[config.mk]
export PLATFORM = asap7
export DESIGN_NAME = bus_control_fsm
export DESIGN_NICKNAME = d
export VERILOG_FILES = /design/src/rtl/bus_control_fsm_pkg.sv /design/src/rtl/bus_control_fsm_dec2to4.sv /design/src/rtl/bus_control_fsm.sv
export SDC_FILE = /design/constraint.sdc
export NUM_CORES = 1
export LEC_CHECK = 0
export ABC_AREA = 1
export BUFFER_PORTS_ARGS = -buffer_cell BUFx2_ASAP7_75t_R
export CAP_MARGIN = 20
export CORE_MARGIN = 1
export CORE_UTILIZATION = 44
export CORNER = TC
export DETAILED_ROUTE_END_ITERATION = 8
export PLACE_DENSITY_LB_ADDON = 0.3
export SETUP_SLACK_MARGIN = 2.0
export SYNTH_ARGS = -nofsm -noshare
export SYNTH_HDL_FRONTEND = slang
export SYNTH_SLANG_ARGS = --single-unit
export TNS_END_PERCENT = 20
[constraint.sdc]
# times in ps, capacitances in fF
create_clock -name Clock -period 195 [get_ports Clock]
set_input_delay 39 -clock Clock [delete_from_list [all_inputs] [get_ports Clock]]
set_output_delay 39 -clock Clock [all_outputs]
set_load 10 [all_outputs]
[src/rtl/bus_control_fsm_pkg.sv]
// Shared constants for the single-bus control sequencer: opcodes and FSM states.
package bus_control_fsm_pkg;

  typedef enum logic [1:0] {
    T0 = 2'd0,
    T1 = 2'd1,
    T2 = 2'd2,
    T3 = 2'd3
  } state_t;

  localparam logic [1:0] OP_LOAD = 2'b00;
  localparam logic [1:0] OP_MOV  = 2'b01;
  localparam logic [1:0] OP_ADD  = 2'b10;
  localparam logic [1:0] OP_SUB  = 2'b11;

endpackage

[src/rtl/bus_control_fsm_dec2to4.sv]
// 2-to-4 one-hot decoder with enable; output is all zeros when disabled.
module dec2to4 (
  input  logic [1:0] idx,
  input  logic       en,
  output logic [3:0] y
);

  always_comb begin
    y = 4'b0000;
    if (en) y = 4'b0001 << idx;
  end

endmodule

[src/rtl/bus_control_fsm.sv]
// Control sequencer for the 4-bit single-bus datapath: latches one instruction
// per start and steps the bus source/sink controls until the Done pulse.
module bus_control_fsm
  import bus_control_fsm_pkg::*;
(
  input  logic       Clock,
  input  logic       Resetn,
  input  logic       w,
  input  logic [5:0] func,
  output logic       Extern,
  output logic       Gout,
  output logic [3:0] Rout,
  output logic [3:0] Rin,
  output logic       Ain,
  output logic       Gin,
  output logic       AddSub,
  output logic       Done,
  output logic [1:0] state_dbg
);

  // Start handshake: w acts as valid and the controller is ready only in T0;
  // an instruction is taken on any rising edge where state==T0 and w==1.
  state_t     state, state_nxt;
  logic [5:0] fr;
  logic [1:0] op, rx, ry;
  logic [1:0] rout_idx;
  logic       rin_en, rout_en;

  assign op = fr[5:4];
  assign rx = fr[3:2];
  assign ry = fr[1:0];
  assign state_dbg = state;

  always_ff @(posedge Clock or negedge Resetn) begin
    if (!Resetn) begin
      state <= T0;
      fr    <= 6'd0;
    end else begin
      state <= state_nxt;
      if (state == T0 && w) fr <= func;
    end
  end

  always_comb begin
    state_nxt = T0;
    case (state)
      T0: state_nxt = w ? T1 : T0;
      T1: state_nxt = (op == OP_ADD || op == OP_SUB) ? T2 : T0;
      T2: state_nxt = T3;
      T3: state_nxt = T0;
      default: state_nxt = T0;
    endcase
  end

  // Outputs depend only on state and the latched FR, so a changing func/w
  // mid-instruction can never disturb the bus.
  always_comb begin
    Extern   = 1'b0;
    Gout     = 1'b0;
    Ain      = 1'b0;
    Gin      = 1'b0;
    AddSub   = 1'b0;
    Done     = 1'b0;
    rin_en   = 1'b0;
    rout_en  = 1'b0;
    rout_idx = ry;
    case (state)
      T1: begin
        case (op)
          OP_LOAD: begin
            Extern = 1'b1;
            rin_en = 1'b1;
            Done   = 1'b1;
          end
          OP_MOV: begin
            rout_en = 1'b1;
            rin_en  = 1'b1;
            Done    = 1'b1;
          end
          default: begin
            rout_idx = rx;
            rout_en  = 1'b1;
            Ain      = 1'b1;
          end
        endcase
      end
      T2: begin
        rout_en = 1'b1;
        Gin     = 1'b1;
        AddSub  = op[0];
      end
      T3: begin
        Gout   = 1'b1;
        rin_en = 1'b1;
        Done   = 1'b1;
      end
      default: ;
    endcase
  end

  dec2to4 u_rin_dec (
    .idx (rx),
    .en  (rin_en),
    .y   (Rin)
  );

  dec2to4 u_rout_dec (
    .idx (rout_idx),
    .en  (rout_en),
    .y   (Rout)
  );

endmodule

[asap7_excerpts/config.mk]
# Some lines of asap7/config.mk
# The design's config.mk overrides what is set with ?=.
export DONT_USE_CELLS          = *x1p*_ASAP7* *xp*_ASAP7*
export DONT_USE_CELLS          += SDF* ICG*
export IO_PLACER_H             ?= M4
export IO_PLACER_V             ?= M5
export PLACE_DENSITY ?= 0.60
export MIN_ROUTING_LAYER       ?= M2
export MIN_CLK_ROUTING_LAYER   ?= M4
export MAX_ROUTING_LAYER       ?= M7
[asap7_excerpts/tech.lef]
# Some lines of asap7/lef/asap7_tech_1x_201209.lef
LAYER M2
  TYPE ROUTING ;
  DIRECTION HORIZONTAL ;
  WIDTH 0.018 ;
  PITCH 0.045 0.036 ;
END M2
LAYER M3
  TYPE ROUTING ;
  DIRECTION VERTICAL ;
  PITCH 0.036 ;
  WIDTH 0.018 ;
END M3
LAYER M4
  TYPE ROUTING ;
  DIRECTION HORIZONTAL ;
  PITCH 0.048 ;
  WIDTH 0.024 ;
END M4
LAYER M5
  TYPE ROUTING ;
  DIRECTION VERTICAL ;
  PITCH 0.048 ;
  WIDTH 0.024 ;
END M5
LAYER M6
  TYPE ROUTING ;
  DIRECTION HORIZONTAL ;
  PITCH 0.064 ;
  WIDTH 0.032 ;
END M6
LAYER M7
  TYPE ROUTING ;
  DIRECTION VERTICAL ;
  PITCH 0.064 ;
  WIDTH 0.032 ;
  TYPE ROUTING ;
  DIRECTION VERTICAL ;
END M7
# Some lines of asap7/lef/asap7sc7p5t_28_R_1x_220121a.lef
SITE asap7sc7p5t
  CLASS CORE ;
  SIZE 0.054 BY 0.270 ;
END asap7sc7p5t
[asap7_excerpts/setRC.tcl]
# Some lines of asap7/setRC.tcl
# Resistance in kohm and capacitance in fF, per um of wire. Final timing uses extracted values instead.
set_layer_rc -layer M2 -resistance 4.62311E-02 -capacitance 1.84542E-01
set_layer_rc -layer M3 -resistance 3.63251E-02 -capacitance 1.53955E-01
set_layer_rc -layer M4 -resistance 2.03083E-02 -capacitance 1.89434E-01
set_layer_rc -layer M5 -resistance 1.93005E-02 -capacitance 1.71593E-01
set_layer_rc -layer M6 -resistance 1.18619E-02 -capacitance 1.76146E-01
set_layer_rc -layer M7 -resistance 1.25311E-02 -capacitance 1.47030E-01
set_wire_rc -signal -resistance 3.23151E-02 -capacitance 1.73323E-01
set_wire_rc -clock -resistance 5.13971E-02 -capacitance 1.44549E-01
[asap7_excerpts/cells.lib]
/* Parts of the Liberty data used for synthesis and timing (excerpt, values as in the source). It
   holds, for a selection of cell families, the type with the most total area after synthesis (run
   1). Some cells of the worst setup path after synthesis (run 1) are included. Delay tables are
   given for some arcs of that path, cut to the rows and columns near its slews and loads. The other
   tables are samples, cut to their first index points. All files have the units and conditions of
   the first. Everything else is left out. */
/* asap7/lib/NLDM/asap7sc7p5t_INVBUF_RVT_TT_nldm_220122.lib.gz */
library (asap7sc7p5t_INVBUF_RVT_TT_nldm_211120) {
  delay_model : table_lookup;
  capacitive_load_unit (1,ff);
  leakage_power_unit : "1pW";
  time_unit : "1ps";
  voltage_unit : "1V";
  nom_temperature : 25;
  nom_voltage : 0.7;
  operating_conditions (PVT_0P7V_25C) {
    process : 1;
    temperature : 25;
    voltage : 0.7;
  }
  lu_table_template (delay_template_7x7_x1) {
    variable_1 : input_net_transition;
    variable_2 : total_output_net_capacitance;
  }
  cell (BUFx3_ASAP7_75t_R) {
    area : 0.08748;
    pin (Y) {
      direction : output;
      function : "A";
      timing () {
        related_pin : "A";
        timing_sense : positive_unate;
        timing_type : combinational;
        cell_rise (delay_template_7x7_x1) {
          index_1 ("5, 10");
          index_2 ("11.52, 23.04, 46.08");
          values ( \
            "29.8402, 45.2127, 75.7325", \
            "31.6066, 46.9681, 77.5072" \
          );
        }
      }
    }
    pin (A) {
      direction : input;
      capacitance : 0.62959;
    }
  }
  cell (INVx8_ASAP7_75t_R) {
    area : 0.1458;
    pin (Y) {
      direction : output;
      function : "!A";
      timing () {
        related_pin : "A";
        timing_sense : negative_unate;
        timing_type : combinational;
        cell_rise (delay_template_7x7_x1) {
          index_1 ("5, 10, 20, 40");
          index_2 ("5.76, 11.52, 23.04");
          values ( \
            "6.83401, 9.82916, 15.739", \
            "8.65449, 11.6337, 17.5289", \
            "11.387, 15.2391, 21.3323", \
            "15.2626, 20.4394, 28.3252" \
          );
        }
      }
    }
    pin (A) {
      direction : input;
      capacitance : 4.61057;
    }
  }
}
/* asap7/lib/NLDM/asap7sc7p5t_OA_RVT_TT_nldm_211120.lib.gz */
library (asap7sc7p5t_OA_RVT_TT_nldm_211120) {
  lu_table_template (delay_template_7x7_x1) {
    variable_1 : input_net_transition;
    variable_2 : total_output_net_capacitance;
  }
  cell (OA21x2_ASAP7_75t_R) {
    area : 0.10206;
    pin (Y) {
      direction : output;
      function : "(A1 * B) + (A2 * B)";
      timing () {
        related_pin : "A1";
        timing_sense : positive_unate;
        timing_type : combinational;
        cell_rise (delay_template_7x7_x1) {
          index_1 ("5, 10, 20");
          index_2 ("1.44, 2.88, 5.76");
          values ( \
            "21.0349, 24.7127, 31.0961", \
            "22.5516, 26.2269, 32.6024", \
            "25.8528, 29.4723, 35.859" \
          );
        }
      }
    }
    pin (A1) {
      direction : input;
      capacitance : 0.554684;
    }
    pin (A2) {
      direction : input;
      capacitance : 0.584891;
    }
    pin (B) {
      direction : input;
      capacitance : 0.572654;
    }
  }
}
/* asap7/lib/NLDM/asap7sc7p5t_SEQ_RVT_TT_nldm_220123.lib */
library (asap7sc7p5t_SEQ_RVT_TT_nldm_220123) {
  lu_table_template (delay_template_7x7) {
    variable_1 : input_net_transition;
    variable_2 : total_output_net_capacitance;
  }
  power_lut_template (passive_power_template_7x1) {
    variable_1 : input_transition_time;
  }
  cell (DFFASRHQNx1_ASAP7_75t_R) {
    area : 0.37908;
    leakage_power () {
      value : 288.555;
    }
    pin (QN) {
      direction : output;
      function : "IQN";
      timing () {
        related_pin : "CLK";
        timing_sense : non_unate;
        timing_type : rising_edge;
        cell_fall (delay_template_7x7) {
          index_1 ("5, 10");
          index_2 ("0.72, 1.44, 2.88");
          values ( \
            "52.3163, 58.133, 67.2161", \
            "54.0278, 59.8579, 68.9454" \
          );
        }
      }
    }
    pin (CLK) {
      direction : input;
      capacitance : 0.462899;
      internal_power () {
        when : "(!D * !RESETN * !SETN * !QN)";
        rise_power (passive_power_template_7x1) {
          index_1 ("5, 10");
          values ( \
            "0.267014, 0.264108" \
          );
        }
      }
    }
    pin (D) {
      direction : input;
      capacitance : 0.561679;
    }
    pin (RESETN) {
      direction : input;
      capacitance : 0.73979;
    }
    pin (SETN) {
      direction : input;
      capacitance : 1.07945;
    }
    ff (IQN,IQNN) {
      clear : "!SETN";
      clocked_on : "CLK";
      next_state : "!D";
      preset : "!RESETN";
    }
  }
}
/* asap7/lib/NLDM/asap7sc7p5t_SIMPLE_RVT_TT_nldm_211120.lib.gz */
library (asap7sc7p5t_SIMPLE_RVT_TT_nldm_211120) {
  lu_table_template (delay_template_7x7_x1) {
    variable_1 : input_net_transition;
    variable_2 : total_output_net_capacitance;
  }
  power_lut_template (power_template_7x7_x1) {
    variable_1 : input_transition_time;
    variable_2 : total_output_net_capacitance;
  }
  cell (AND3x1_ASAP7_75t_R) {
    area : 0.08748;
    pin (Y) {
      direction : output;
      function : "(A * B * C)";
      timing () {
        related_pin : "A";
        timing_sense : positive_unate;
        timing_type : combinational;
        cell_rise (delay_template_7x7_x1) {
          index_1 ("20, 40");
          index_2 ("5.76, 11.52");
          values ( \
            "48.0587, 70.9473", \
            "53.1461, 75.9972" \
          );
        }
      }
    }
    pin (A) {
      direction : input;
      capacitance : 0.589755;
    }
    pin (B) {
      direction : input;
      capacitance : 0.553015;
    }
    pin (C) {
      direction : input;
      capacitance : 0.55229;
    }
  }
  cell (NAND2x1_ASAP7_75t_R) {
    area : 0.08748;
    leakage_power () {
      value : 91.2355;
    }
    pin (Y) {
      direction : output;
      function : "(!A) + (!B)";
    }
    pin (A) {
      direction : input;
      capacitance : 0.990183;
    }
    pin (B) {
      direction : input;
      capacitance : 0.990331;
    }
  }
  cell (NOR2x1_ASAP7_75t_R) {
    area : 0.08748;
    leakage_power () {
      value : 82.0628;
    }
    pin (Y) {
      direction : output;
      function : "(!A * !B)";
      internal_power () {
        related_pin : "B";
        rise_power (power_template_7x7_x1) {
          index_1 ("5, 10");
          index_2 ("0.72, 1.44, 2.88");
          values ( \
            "0.228081, 0.232551, 0.235763", \
            "0.22085, 0.227728, 0.229636" \
          );
        }
      }
    }
    pin (A) {
      direction : input;
      capacitance : 1.00136;
    }
    pin (B) {
      direction : input;
      capacitance : 1.01718;
    }
  }
}
---- Word level (Yosys, flattened, before mapping) ----
Index checks and enable logic that the tools add are counted.
storage, ports and cells
  bits in registers ....................... 8
  input bits .............................. 9
  logic and storage cells ................. 33
operators by class
  equal/unequal tests ..................... 6
  shift operators ......................... 2
  muxes and demuxes ....................... 18
  reductions and logical operators ........ 5
operators with widths
  operator                                              count
  two-way mux 1 bit                                     10
  equality test 2 bit (second input constant)           4
  two-way mux 4 bit                                     2
  case mux 2 bit (4 select lines)                       1
  << shifter 1 x 2 -> 4 bit (first input constant)      2
  two-way mux 2 bit                                     3
  equality test 2 x 1 -> 1 bit (second input constant)  2
  zero test 2 bit                                       2
  case mux 1 bit (2 select lines)                       2
  OR reduction 2 bit                                    1
  logical AND 1 bit                                     1
  logical OR 1 bit                                      1

---- Longest topological paths before layout ----
Gate-level depths: netlist (run 1).
  depth in word-level cells ............... 6
  depth in mapped cells ................... 7

---- By module ----
From an unflattened synthesis (run 1), not the netlist that was laid out.
second synthesis, totals
  cells, all modules ...................... 73
  area total of the unflattened synthesis .. 9.200 µm²
modules (own cells, without submodules)
  module           instances  cells an instance  area each (µm²)  seq. area each (µm²)
  bus_control_fsm  1          59                 7.684            3.033
  dec2to4          2          7                  0.758            0.000

---- Worst setup path before layout (run 1) ----
Ideal clock, no wire load.
  path type ............................... reg-to-output
  start ................................... reg state[1], in the netlist state_dbg[1]
  end ..................................... out Rin[0]
  data arrival time ....................... 229.0 ps
  data required time ...................... 156.0 ps
  setup slack ............................. -73.0 ps
  stages on the path, launching flop included .. 6
  cell sequence ........................... DFFASRHQNx1 -> BUFx12f -> INVx8 -> OA21x2 -> BUFx3 -> AND3x1
on the way
  word-level cells in the longest chain between the ends .. 3
ends and longest elaborated chain
  what                                                                        line                           source
  start: declaration                                                          bus_control_fsm.sv:23          state_t state, state_nxt;
  start signal: assignment                                                    bus_control_fsm.sv:39          state <= state_nxt;
  equality test 2 bit / equality test 2 x 1 -> 1 bit (equally long branches)  n/a
  case mux 1 bit (2 select lines) *                                           n/a
  net Done                                                                    bus_control_fsm.sv:17          output logic Done,
  two-way mux 4 bit *                                                         bus_control_fsm_dec2to4.sv:10  if (en) y = 4'b0001 << idx;
  end: declaration                                                            bus_control_fsm.sv:13          output logic [3:0] Rin,
The timed path passes the listed nets; every way through them passes the cells marked *.

---- Final worst setup path (run 1) ----
  start ................................... reg state[1], in the netlist state_dbg[1]
  end ..................................... out Rout[2]
on the way
  word-level cells in the longest chain between the ends .. 4
ends and longest elaborated chain
  what                          line                           source
  equality test 2 x 1 -> 1 bit  bus_control_fsm.sv:67          case (state)
  two-way mux 2 bit             bus_control_fsm.sv:67
  << shifter 1 x 2 -> 4 bit     bus_control_fsm_dec2to4.sv:10
  two-way mux 4 bit *           bus_control_fsm_dec2to4.sv:10
  end: declaration              bus_control_fsm.sv:12          output logic [3:0] Rout,
Every way passes the cells marked *; elsewhere a longest branch is shown, timed or not.

---- The excerpt's cells in the synthesized netlist (run 1) ----
instances and area
  cell                           count  area of all instances (µm²)
  DFFASRHQNx1                    8      3.033
  NOR2x1                         9      0.787
  NAND2x1                        8      0.700
  AND3x1                         4      0.350
  BUFx3                          3      0.262
  INVx8                          1      0.146
  OA21x2                         1      0.102
  types not in the excerpt (15)  36     3.543
  total                          70     8.923

---- Worst setup path after synthesis (run 1), arc by arc ----
Ideal clock, no wire load.
launch
  path type ............................... reg-to-output
  clock arrival at the launching flip-flop .. 0.0 ps
arcs
  cell         timing arc  edge in and out  slew at the input (ps)  fanout  load (fF)  arc delay (ps)  arrival at the output (ps)
  DFFASRHQNx1  CLK to QN   rise to fall     0.0                     1       2.34       62.1            62.1
  BUFx12f      A to Y      fall to fall     34.3                    8       9.54       27.5            89.6
  INVx8        A to Y      fall to rise     11.8                    5       14.18      13.6            103.2
  OA21x2       A1 to Y     rise to rise     19.1                    1       0.63       23.5            126.7
  BUFx3        A to Y      rise to rise     9.0                     5       12.36      32.4            159.1
  AND3x1       A to Y      rise to rise     40.0                    1       10.00      70.0            229.0
end of the path
  data arrival time ....................... 229.0 ps
  data required time ...................... 156.0 ps
  setup slack ............................. -73.0 ps

==> Implementation_results.wiki, run 1 <==
{| class="wikitable"
! Metric !! Value
|-
| Result of the run || finished, violations left
|-
| Violations in the final reports || setup timing
|-
| Aggregate global-route resource usage || 7.44%
|-
| Dpl hpwl || 166 um
|-
| Post-Syn Area || 8.92 sq um
|-
| DR pass1 iterations || 3
|-
| Ports || 25
|-
| Power Total || 0.744 mW
|-
| Required time reported for the critical path endpoint || 156 ps
|-
| Overall die area || 42.3 sq um
|-
| Buf+Inv Stages, Crit Path || 4
|-
| GPL Wtd Cong || 0.501
|-
| Diodes inserted || 0
|-
| Slowest stage cell on the critical path || DFFASRHQNx1
|-
| Hold Violations, Final || 0
|-
| Pleak || 17.7 nW
|-
| Worst slew slack as a fraction of its limit || 81.4%
|-
| Post-synthesis register bit count || 8
|-
| Post-layout minimum cycle time || approximately 290 ps
|-
| Most frequent standard cell in the layout excluding fill and tap cells || BUFx3
|-
| Site row count || 16
|-
| Clock slew at the register clock pins of the worst setup and hold paths || 14 ps
|-
| Total length of routed M4 wires || 23 um
|-
| Fmax || 3500 MHz
|-
| Max-slew violation count || 0
|-
| Via density || 4.99
|-
| Cts bufs inserted || 3
|-
| Setup_tns || -1215 ps
|-
| WP data arrival || 247 ps
|-
| Startpoint-to-endpoint class of the critical path || flop to primary output
|-
| Largest incremental delay on the critical path || ~60 ps
|-
| Number of H-tree levels || 1
|-
| Worst clock skew || 1.77 ps
|-
| Wirelength per Cell || about 1.4 um
|-
| Maximum capacitance violations || 0
|-
| Setup crit start || state_dbg[1]$_DFF_PN0_
|-
| Syn. warnings || 1
|-
| Kind of capture point of the worst setup path || primary output
|-
| Die Y-Extent || 6.50 um
|-
| Wire length on M2 || 74 um
|-
| Worst-margin pin slew || between 50 and 60 ps
|-
| Share of cells above drive strength 1 || 59.2%
|-
| Setup repair after global routing missed its margin || true
|-
| Area growth, synth to finish || 86.8%
|-
| M3 routed WL || 120 um
|-
| Sink count of the clock tree || 8
|-
| Commonest non-fill, non-tap cells in the layout || BUFx3 (18), BUFx6f (15), BUFx2 (12)
|-
| Power Dens Cells || between 40000 and 50000 mW/mm^2
|-
| CP Cell Sequence || BUFx6f, INVx11, NOR2x2, NOR2x2, AOI21x1, BUFx6f, NOR2x2, BUFx6f
|-
| Global-route wire length before repair || 394 um
|-
| Latest clock arrival within the worst-skew pair || 37 ps
|-
| Effective utilization at floorplan || 46.6%
|-
| Maximum ir drop on the vdd rail || around 15000 uV
|-
| Share of the clock period used by the worst path after layout || 146%
|-
| Vias in the first global route || 904
|-
| Clock root cell || BUFx2
|-
| Net count reported at finish || 136
|-
| Starting DRT DRC Count || 5
|-
| Sequential cell area fraction in the yosys report || 34.0%
|-
| Start of the worst register-to-register path || state_dbg[1]$_DFF_PN0_
|-
| Total Wirelength || ~230 um
|-
| Final setup violating endpoints || 23
|-
| Number of instances in the synthesized netlist || 70
|-
| Remaining global-route overflow || 0
|-
| Critical path launch point type || flop
|-
| Instance count after placement with tap cells included || 150
|-
| Peak fanout along the critical path || 6
|-
| Largest net degree at the start of global routing || 9
|-
| DRC violation count after routing || 0
|-
| Clock tree from TritonCTS || done
|-
| Vias post-DR || 784
|-
| Path type of the worst min-delay path || input pin to asynchronous set/reset pin
|-
| PortBufs || 24
|-
| Worst hold slack || 13.7 ps
|-
| Number of buffers on the longest clock path || 2
|-
| Cell class contributing the biggest share of worst-path delay || buffers and inverters
|-
| Post-route setup slack || -90.6 ps
|-
| Remaining antenna violation count after routing || 0
|-
| Unique cell type count in the Yosys netlist || 22
|-
| Placeable Area || 19.1 sq um
|-
| Die X || 6.50 um
|-
| Post-synthesis average cell area || roughly 0.13 sq um
|-
| Post-route non-filler standard cell count || 157
|-
| Post-Place Setup Slack || -62.9 ps
|}
## sequential cells by signal (all words and copies together), names as in the netlist
signal,flops
state_dbg,2
fr,6
## Yosys cell counts (all sizes together)
library cell / instances / area (sq um)
AND3: 4 / 0.350
DFFASRHQN: 8 / 3.03
BUF: 5 / 0.671
TIEHI: 1 / 0.0437
NAND2: 8 / 0.700
INV: 10 / 0.671
OAI21: 3 / 0.350
OA21: 1 / 0.102
AND2: 2 / 0.175
NOR2: 11 / 1.08
NOR3: 1 / 0.160
OR3: 1 / 0.0875
AOI21: 4 / 0.467
AND4: 5 / 0.510
AO21: 6 / 0.525
## cell families (layout without fill, tap and decap cells)
logic type      after synthesis  count (layout)  synth area share (%)
compound gates               14              14                  16.2
other cells                   1               8                 0.490
simple gates                 32              32                  34.3
flops                         8               8                  34.0
buf+inv                      15              63                  15.0
## area by class of cell
| type | count | area (sq um) |
|---|---|---|
| timing repair buffer | 50 | 6.08 |
| inverter | 10 | 0.714 |
| multi-input combinational | 46 | 5.34 |
| tie | 8 | 0.350 |
| sequential | 8 | 3.03 |
| fill | 73 | 2.46 |
| clock buffer | 3 | 0.219 |
| tap | 32 | 0.933 |
## final timing paths
check	end	slack (ps)	cells past startpoint
max	Rout[2]	-91	8
min	fr[5]$_DFFE_PN0P_	14	2
max reg2reg	state_dbg[0]$_DFF_PN0_	-20	6
min reg2reg	fr[4]$_DFFE_PN0P_	76	2
max in group asynchronous	fr[1]$_DFFE_PN0P_	168	2
min in group Clock	fr[4]$_DFFE_PN0P_	22	3
## metal layers
metal	track usage [%]	vias up	part of all wire, %
M1	-	326	-
M2	12.7	402	33
M3	17.2	43	53
M4	3.20	13	10
M5	2.77	0	3.1
M6	0	0	0
M7	0	-	0
## what timing repair did
item | 4_1_cts | 5_1_grt
gates resized for setup | 53 | 5
endpoints found under the hold margin | 8 | 0
hold buffers | 1 | 0
setup buffers | 3 | 0
endpoints found under the setup margin | 23 | 23
pin swaps | 7 | 4
gates cloned | 0 | 0
## metrics by stage
step | instance area [sq um] | util [%]
3_3_place_gp | 14.1 | 73.9
3_5_place_dp | 14.1 | 73.9
6_report | 16.7 | 87.1
5_1_grt | 16.7 | 87.1
2_1_floorplan | 10.0 | -
4_1_cts | 16.4 | 85.9
## report_power, final
group | internal [mW] | switching [mW]
sequential | 0.0808 | 0.0186
clock | 0.0157 | 0.0149
combinational | 0.273 | 0.340
total | 0.370 | 0.374
(Power assumes the default switching activity.)
==> inputs of run 2 (changes only) <==
CORE_UTILIZATION = 45   (was 44)
clock period = 310 ps   (was 195 ps; I/O delays follow)
==> run 2 against run 1 <==
  * The run still ends with setup timing unresolved
  * Sequential share of layout area up 5.8 points
  * Via count is 2.6% lower
  * Worst hold slack better by 5.9 ps
==> Implementation_results.wiki, run 2 (synthesis gave the netlist of run 1 again) <==
{| class="wikitable"
! Metric !! Value
|-
| Placeable Area || 18.9 sq um
|-
| Power Dens Cells || approximately 28000 mW/mm^2
|-
| Area growth, synth to finish || 41.8%
|-
| Fmax || 3190 MHz
|-
| Setup repair after global routing missed its margin || true
|-
| Setup crit start || state_dbg[1]$_DFF_PN0_
|-
| Start of the worst register-to-register path || state_dbg[1]$_DFF_PN0_
|-
| Most frequent standard cell in the layout excluding fill and tap cells || BUFx2
|-
| Clock root cell || BUFx2
|-
| Worst slew slack as a fraction of its limit || about four fifths
|-
| Slowest stage cell on the critical path || DFFASRHQNx1
|-
| Global-route wire length before repair || between 300 and 400 um
|-
| Area after detailed placement || 11.6 sq um
|-
| Overall die area || 41.6 sq um
|-
| Required time reported for the critical path endpoint || 248 ps
|-
| WP data arrival || 251 ps
|-
| Violations in the final reports || setup timing
|-
| Clock slew at the register clock pins of the worst setup and hold paths || 16 ps
|-
| Wirelength per Cell || 1.37 um
|-
| Total Wirelength || 192 um
|-
| Vias post-DR || 764
|-
| Starting DRT DRC Count || 0
|-
| Aggregate global-route resource usage || 6.08%
|-
| Max-slew violation count || 0
|-
| Final non-filler cell area || 12.7 sq um
|-
| Sink count of the clock tree || 8
|-
| Vias in the first global route || 725
|-
| CP Cell Sequence || BUFx6f, INVx8, NOR2x2, NOR2x2, AOI21x1, INVx2, NOR2x1, BUFx6f
|-
| Switching Power || 0.202 mW
|-
| Critical path launch point type || flop
|-
| Maximum ir drop on the vdd rail || 9690 uV
|-
| Path type of the worst min-delay path || input pin to asynchronous set/reset pin
|-
| Commonest non-fill, non-tap cells in the layout || BUFx2 (23), NOR2x1 (9), DFFASRHQNx1 (8), TIEHIx1 (8), BUFx3 (8)
|-
| Site row count || 16
|-
| Final core utilization || between 60% and 70%
|-
| DRC violation count after routing || 0
|-
| Relative contribution of combinational cells to total power || 75.7%
|-
| Cts-stage hold buffer count || 0
|-
| Most flops, register || fr
|-
| Diodes inserted || 0
|-
| Number of H-tree levels || 1
|-
| GPL Wtd Cong || 0.485
|-
| Die X || 6.45 um
|-
| Cts bufs inserted || 3
|-
| Capture point of the worst path || Rout[0]
|-
| Hold Violations, Final || 0
|-
| Share of cells above drive strength 1 || 43.5%
|-
| Fill count || 121
|-
| PortBufs || 24
|-
| Remaining antenna violation count after routing || 0
|-
| Post-route setup slack || -3.08 ps
|-
| Dpl hpwl || 152 um
|-
| Wire length on M2 || ~59 um
|-
| Pint || 0.150 mW
|-
| Kind of capture point of the worst setup path || primary output
|-
| RR Endpoint || fr[4]$_DFFE_PN0P_
|-
| Switching power as a share of total power || a little under three fifths
|-
| DR pass1 iterations || 1
|-
| Net count reported at finish || 119
|-
| Share of the clock period used by the worst path after layout || 101%
|-
| Effective utilization at floorplan || 47.2%
|-
| Worst clock skew || 1.78 ps
|-
| Total length of routed M4 wires || around 14 um
|-
| Largest register FFs || 6
|-
| Fraction of power consumed by sequential logic || ~19%
|-
| Clock tree from TritonCTS || done
|-
| Peak fanout along the critical path || 5
|-
| Die Y-Extent || approximately 6.5 um
|-
| Count of cells along the worst register-to-register path || 5
|-
| Largest net degree at the start of global routing || 9
|-
| Maximum capacitance violations || 0
|-
| Pleak || 10.1 nW
|-
| Ports || 25
|-
| Largest incremental delay on the critical path || between 60 and 70 ps
|-
| Number of buffers on the longest clock path || 2
|-
| Post-layout minimum cycle time || 313 ps
|-
| Part of the power in the clock network || 5.8%
|-
| Remaining global-route overflow || 0
|-
| Final setup violating endpoints || 2
|-
| Via density || ~5.5
|-
| Startpoint-to-endpoint class of the critical path || flop to primary output
|-
| Worst-margin pin slew || 65.5 ps
|-
| Result of the run || finished, violations left
|-
| M3 routed WL || 104 um
|-
| Slack of the worst reg-to-reg path || 109 ps
|-
| Latest clock arrival within the worst-skew pair || 38 ps
|}
-- run 2: final cells by class --
| class | instances | area [sq um] | area share (%) |
|---|---|---|---|
| clock buffers | 3 | 0.219 | 1.73 |
| inverters | 10 | 0.671 | 5.30 |
| multi-input cells | 46 | 4.56 | 36.1 |
| flip-flops and latches | 8 | 3.03 | 24.0 |
| well taps | 32 | 0.933 | 7.37 |
| tie cells | 8 | 0.350 | 2.76 |
| repair buffers | 33 | 2.89 | 22.8 |
-- run 2: routing by layer --
metal	up-vias	track usage, %	share of wire (%)
M1	292	-	-
M2	403	10.5	31
M3	50	13.7	54
M4	19	1.92	7.3
M5	0	3.42	6.8
M6	0	0	0
M7	-	0	0
-- run 2: worst max-delay path: cells and delay by family (launching register included) --
kind | cells | cell delay [ps]
buffers and inverters | 4 | 73
and+or+nand+nor | 3 | 48
DFF | 1 | 64
AOI/OAI and AO/OA | 1 | 24
-- run 2: stage by stage --
stage	TNS [ps]	hold slack (ps)	std cells	power, mW	setup WS [ps]
detailed placement	0	62.5	132	0.306	14.2
finish	-4.59	19.6	140	0.352	-3.08
floorplan	0	40.8	77	0.278	19.0
global placement	0	61.9	132	0.303	16.8
global route	-33.3	17.2	140	0.363	-13.2
CTS	0	19.0	140	0.353	0.397
-- run 2: how the worst min path moves through the flow --
stage	slack, ps	cells past startpoint	end	startpoint
2_1_floorplan	41	0	fr[0]$_DFFE_PN0P_	Resetn
3_3_place_gp	62	1	fr[2]$_DFFE_PN0P_	Resetn
3_5_place_dp	63	1	fr[2]$_DFFE_PN0P_	Resetn
4_1_cts	19	1	fr[1]$_DFFE_PN0P_	Resetn
5_1_grt	17	1	fr[2]$_DFFE_PN0P_	Resetn
6_report	20	1	fr[1]$_DFFE_PN0P_	Resetn
-- run 2: power by group through the flow --
stage          clock network [mW]  registers (mW)  logic, mW
2_1_floorplan                   0          0.0617      0.216
3_3_place_gp                    0          0.0734      0.230
3_5_place_dp                    0          0.0737      0.232
4_1_cts                    0.0207          0.0649      0.267
5_1_grt                    0.0222          0.0659      0.275
6_report                   0.0206          0.0650      0.266
-- run 2: timing repair --
action / in CTS / in global routing
setup buffers: 5 / 0
pin swaps: 2 / 2
gates resized for setup: 11 / 0
setup endpoints to repair: 9 / 4
==> inputs of run 3 (changes only) <==
--- a/config.mk
+++ b/config.mk
@@ -7,4 +7,5 @@
 export LEC_CHECK = 0
 export ABC_AREA = 1
+export ABC_CLOCK_PERIOD_IN_PS = 310
 export BUFFER_PORTS_ARGS = -buffer_cell BUFx2_ASAP7_75t_R
 export CAP_MARGIN = 20
==> constraint.sdc (replaced) <==
# times in ps, capacitances in fF
create_clock -name Clock -period 310 [get_ports Clock]
set_input_delay 15.5 -clock Clock [delete_from_list [all_inputs] [get_ports Clock]]
set_output_delay 15.5 -clock Clock [all_outputs]
set_load 10 [all_outputs]
==> run 3 against run 2 <==
  * The run now ends clean
  * Total power down 6.7%
  * Sequential share of layout area up 1.1 points
  * Sequential power up 9.1%
  * Combinational power down 11%
  * Clock-buffer cell count unchanged
  * Cell count down 0.71%
  * Largest cell class unchanged
  * Utilization down 2.9 points
  * Die area unchanged
  * Register-to-register slack worse by 9 ps
  * First-iteration DRC count up 9
  * Setup slack better by 23 ps
==> Implementation_results.wiki, run 3 (synthesis gave the netlist of run 1 again) <==
{| class="wikitable"
! Metric !! Value
|-
| Result of the run || completed
|-
| Setup repair after global routing missed its margin || false
|-
| Slack of the worst reg-to-reg path || 99 ps
|-
| Slowest stage cell on the critical path || DFFASRHQNx1
|-
| Via density || 5.26
|-
| Maximum ir drop on the vdd rail || 7660 uV
|-
| Final setup violating endpoints || 0
|-
| Max-slew violation count || 0
|-
| Share of the clock period used by the worst path after layout || about 94%
|-
| Startpoint-to-endpoint class of the critical path || flop to primary output
|-
| Global-route wire length before repair || 308 um
|-
| Maximum capacitance violations || 0
|-
| Total Wirelength || approximately 180 um
|-
| Number of buffers on the longest clock path || 2
|-
| Placeable Area || 18.9 sq um
|-
| Footprint of the multi-input gates || around 4.5 sq um
|-
| Net count reported at finish || 118
|-
| DR pass1 iterations || 2
|-
| WP data arrival || approximately 270 ps
|-
| Effective utilization at floorplan || a little under half
|-
| Diodes inserted || 0
|-
| Pleak || 8.73 nW
|-
| Wire length on M2 || 53 um
|-
| Fill count || between 100 and 150
|-
| Required time reported for the critical path endpoint || 295 ps
|-
| Vias in the first global route || roughly 760
|-
| Number of H-tree levels || 1
|-
| Aggregate global-route resource usage || between 5 and 6%
|-
| Worst-margin pin slew || 84.2 ps
|-
| PortBufs || 24
|-
| Worst clock skew || 1.97 ps
|-
| Cts bufs inserted || 3
|-
| Dpl hpwl || ~140 um
|-
| Kind of capture point of the worst setup path || primary output
|-
| Area growth, synth to finish || 35.8%
|-
| Setup_tns || 0 ps
|-
| Share of cells above drive strength 1 || 42.1%
|-
| Peak fanout along the critical path || 4
|-
| Fmax || between 3000 and 4000 MHz
|-
| Largest incremental delay on the critical path || 72 ps
|-
| Clock root cell || BUFx2
|-
| Vias post-DR || 731
|-
| GPL Wtd Cong || around 0.48
|-
| Start of the worst register-to-register path || state_dbg[0]$_DFF_PN0_
|-
| Overall die area || between 40 and 50 sq um
|-
| Worst slew slack as a fraction of its limit || roughly three quarters
|-
| Ports || 25
|-
| DRC violation count after routing || 0
|-
| Largest register FFs || 6
|-
| Site row count || 16
|-
| Hold Violations, Final || 0
|-
| CTS resizes || 0
|-
| Path type of the worst min-delay path || input pin to asynchronous set/reset pin
|-
| CP Cell Sequence || BUFx3, INVx6, NAND2x1, OAI21x1, OAI21x1, NOR2x1, BUFx2
|-
| Power Dens Cells || around 27000 mW/mm^2
|-
| Post-Place Setup Slack || 37.4 ps
|-
| Clock slew at the register clock pins of the worst setup and hold paths || 15 ps
|-
| Count of cells along the worst register-to-register path || 5
|-
| Commonest non-fill, non-tap cells in the layout || BUFx2 (30), NOR2x1 (9), NAND2x1 (8), DFFASRHQNx1 (8), TIEHIx1 (8)
|-
| Die Y-Extent || roughly 6.5 um
|-
| Sequential Area || 3.03 sq um
|-
| Largest net degree at the start of global routing || 9
|-
| Clock tree from TritonCTS || done
|-
| Remaining global-route overflow || 0
|-
| Starting DRT DRC Count || 9
|-
| Post-route setup slack || 20.1 ps
|-
| Sink count of the clock tree || 8
|-
| Die X || 6.45 um
|-
| M3 routed WL || 95 um
|-
| RR Endpoint || fr[4]$_DFFE_PN0P_
|-
| Most frequent standard cell in the layout excluding fill and tap cells || BUFx2
|-
| Critical path launch point type || flop
|-
| Latest clock arrival within the worst-skew pair || 38 ps
|-
| Wirelength per Cell || ~1.3 um
|-
| Remaining antenna violation count after routing || 0
|-
| DR top layer || M5
|-
| Post-layout minimum cycle time || 290 ps
|-
| Total length of routed M4 wires || 17 um
|-
| Dominant cell type by count on the critical path || OAI21x1
|-
| Most flops, register || fr
|}
[run 3: cell types whose count changed in the layout (fill, tap and decap cells not counted), sizes merged]
cell	change
BUF	-1
[run 3: layout make-up]
cell class | count | share of cell area [%]
tap | 32 | 7.70
inverter | 10 | 5.54
multi-input combinational | 46 | 37.2
clock buffer | 3 | 1.81
sequential | 8 | 25.0
tie | 8 | 2.89
timing repair buffer | 32 | 19.9
[run 3: per-layer routing]
layer / vias up / GRT usage [%]
M6: 0 / 0
M4: 16 / 2.63
M3: 54 / 12.6
M1: 290 / -
M2: 371 / 10.1
M5: 0 / 2.90
M7: - / 0
[run 3: worst max-delay path by stage]
stage | startpoint | slack, ps | cells past startpoint | to
floorplan | state_dbg[1]$_DFF_PN0_ | 65 | 5 | Rin[0]
global placement | state_dbg[0]$_DFF_PN0_ | 44 | 5 | Rout[2]
detailed placement | state_dbg[0]$_DFF_PN0_ | 37 | 5 | Rout[2]
CTS | fr[5]$_DFFE_PN0P_ | 20 | 7 | Rout[1]
global route | fr[5]$_DFFE_PN0P_ | 7 | 7 | Rout[1]
finish | state_dbg[0]$_DFF_PN0_ | 20 | 7 | Rout[1]
[run 3: repair_timing]
action	4_1_cts	5_1_grt
hold endpoints to repair	9	0
setup endpoints to repair	4	0
hold buffers	3	0
setup buffers	4	0
[run 3: power by group]
group	leakage (nW)	switching (mW)	internal, mW	total, mW
combinational	7.16	0.166	0.0714	0.237
clock	0.205	0.0101	0.00988	0.0200
sequential	1.37	0.0201	0.0508	0.0709
[run 3: metrics by stage]
stage / instances / power, mW / hold WS [ps] / util (%) / cell area [sq um]
3_3_place_gp: 129 / 0.297 / 15.5 / 60.0 / 11.3
3_5_place_dp: 129 / 0.298 / 15.4 / 60.0 / 11.3
5_1_grt: 139 / 0.340 / 2.63 / 64.1 / 12.1
2_1_floorplan: 77 / 0.278 / -5.66 / - / 9.23
6_report: 139 / 0.328 / 4.67 / 64.1 / 12.1
4_1_cts: 139 / 0.329 / 4.80 / 64.1 / 12.1
[run 3: worst max-delay path: cells and delay by family (launching register included)]
| family | cells | cell delay [ps] |
|---|---|---|
| AO/OA/AOI/OAI | 2 | 49 |
| buffers and inverters | 3 | 80 |
| AND/OR/NAND/NOR | 2 | 33 |
| flip-flops | 1 | 72 |
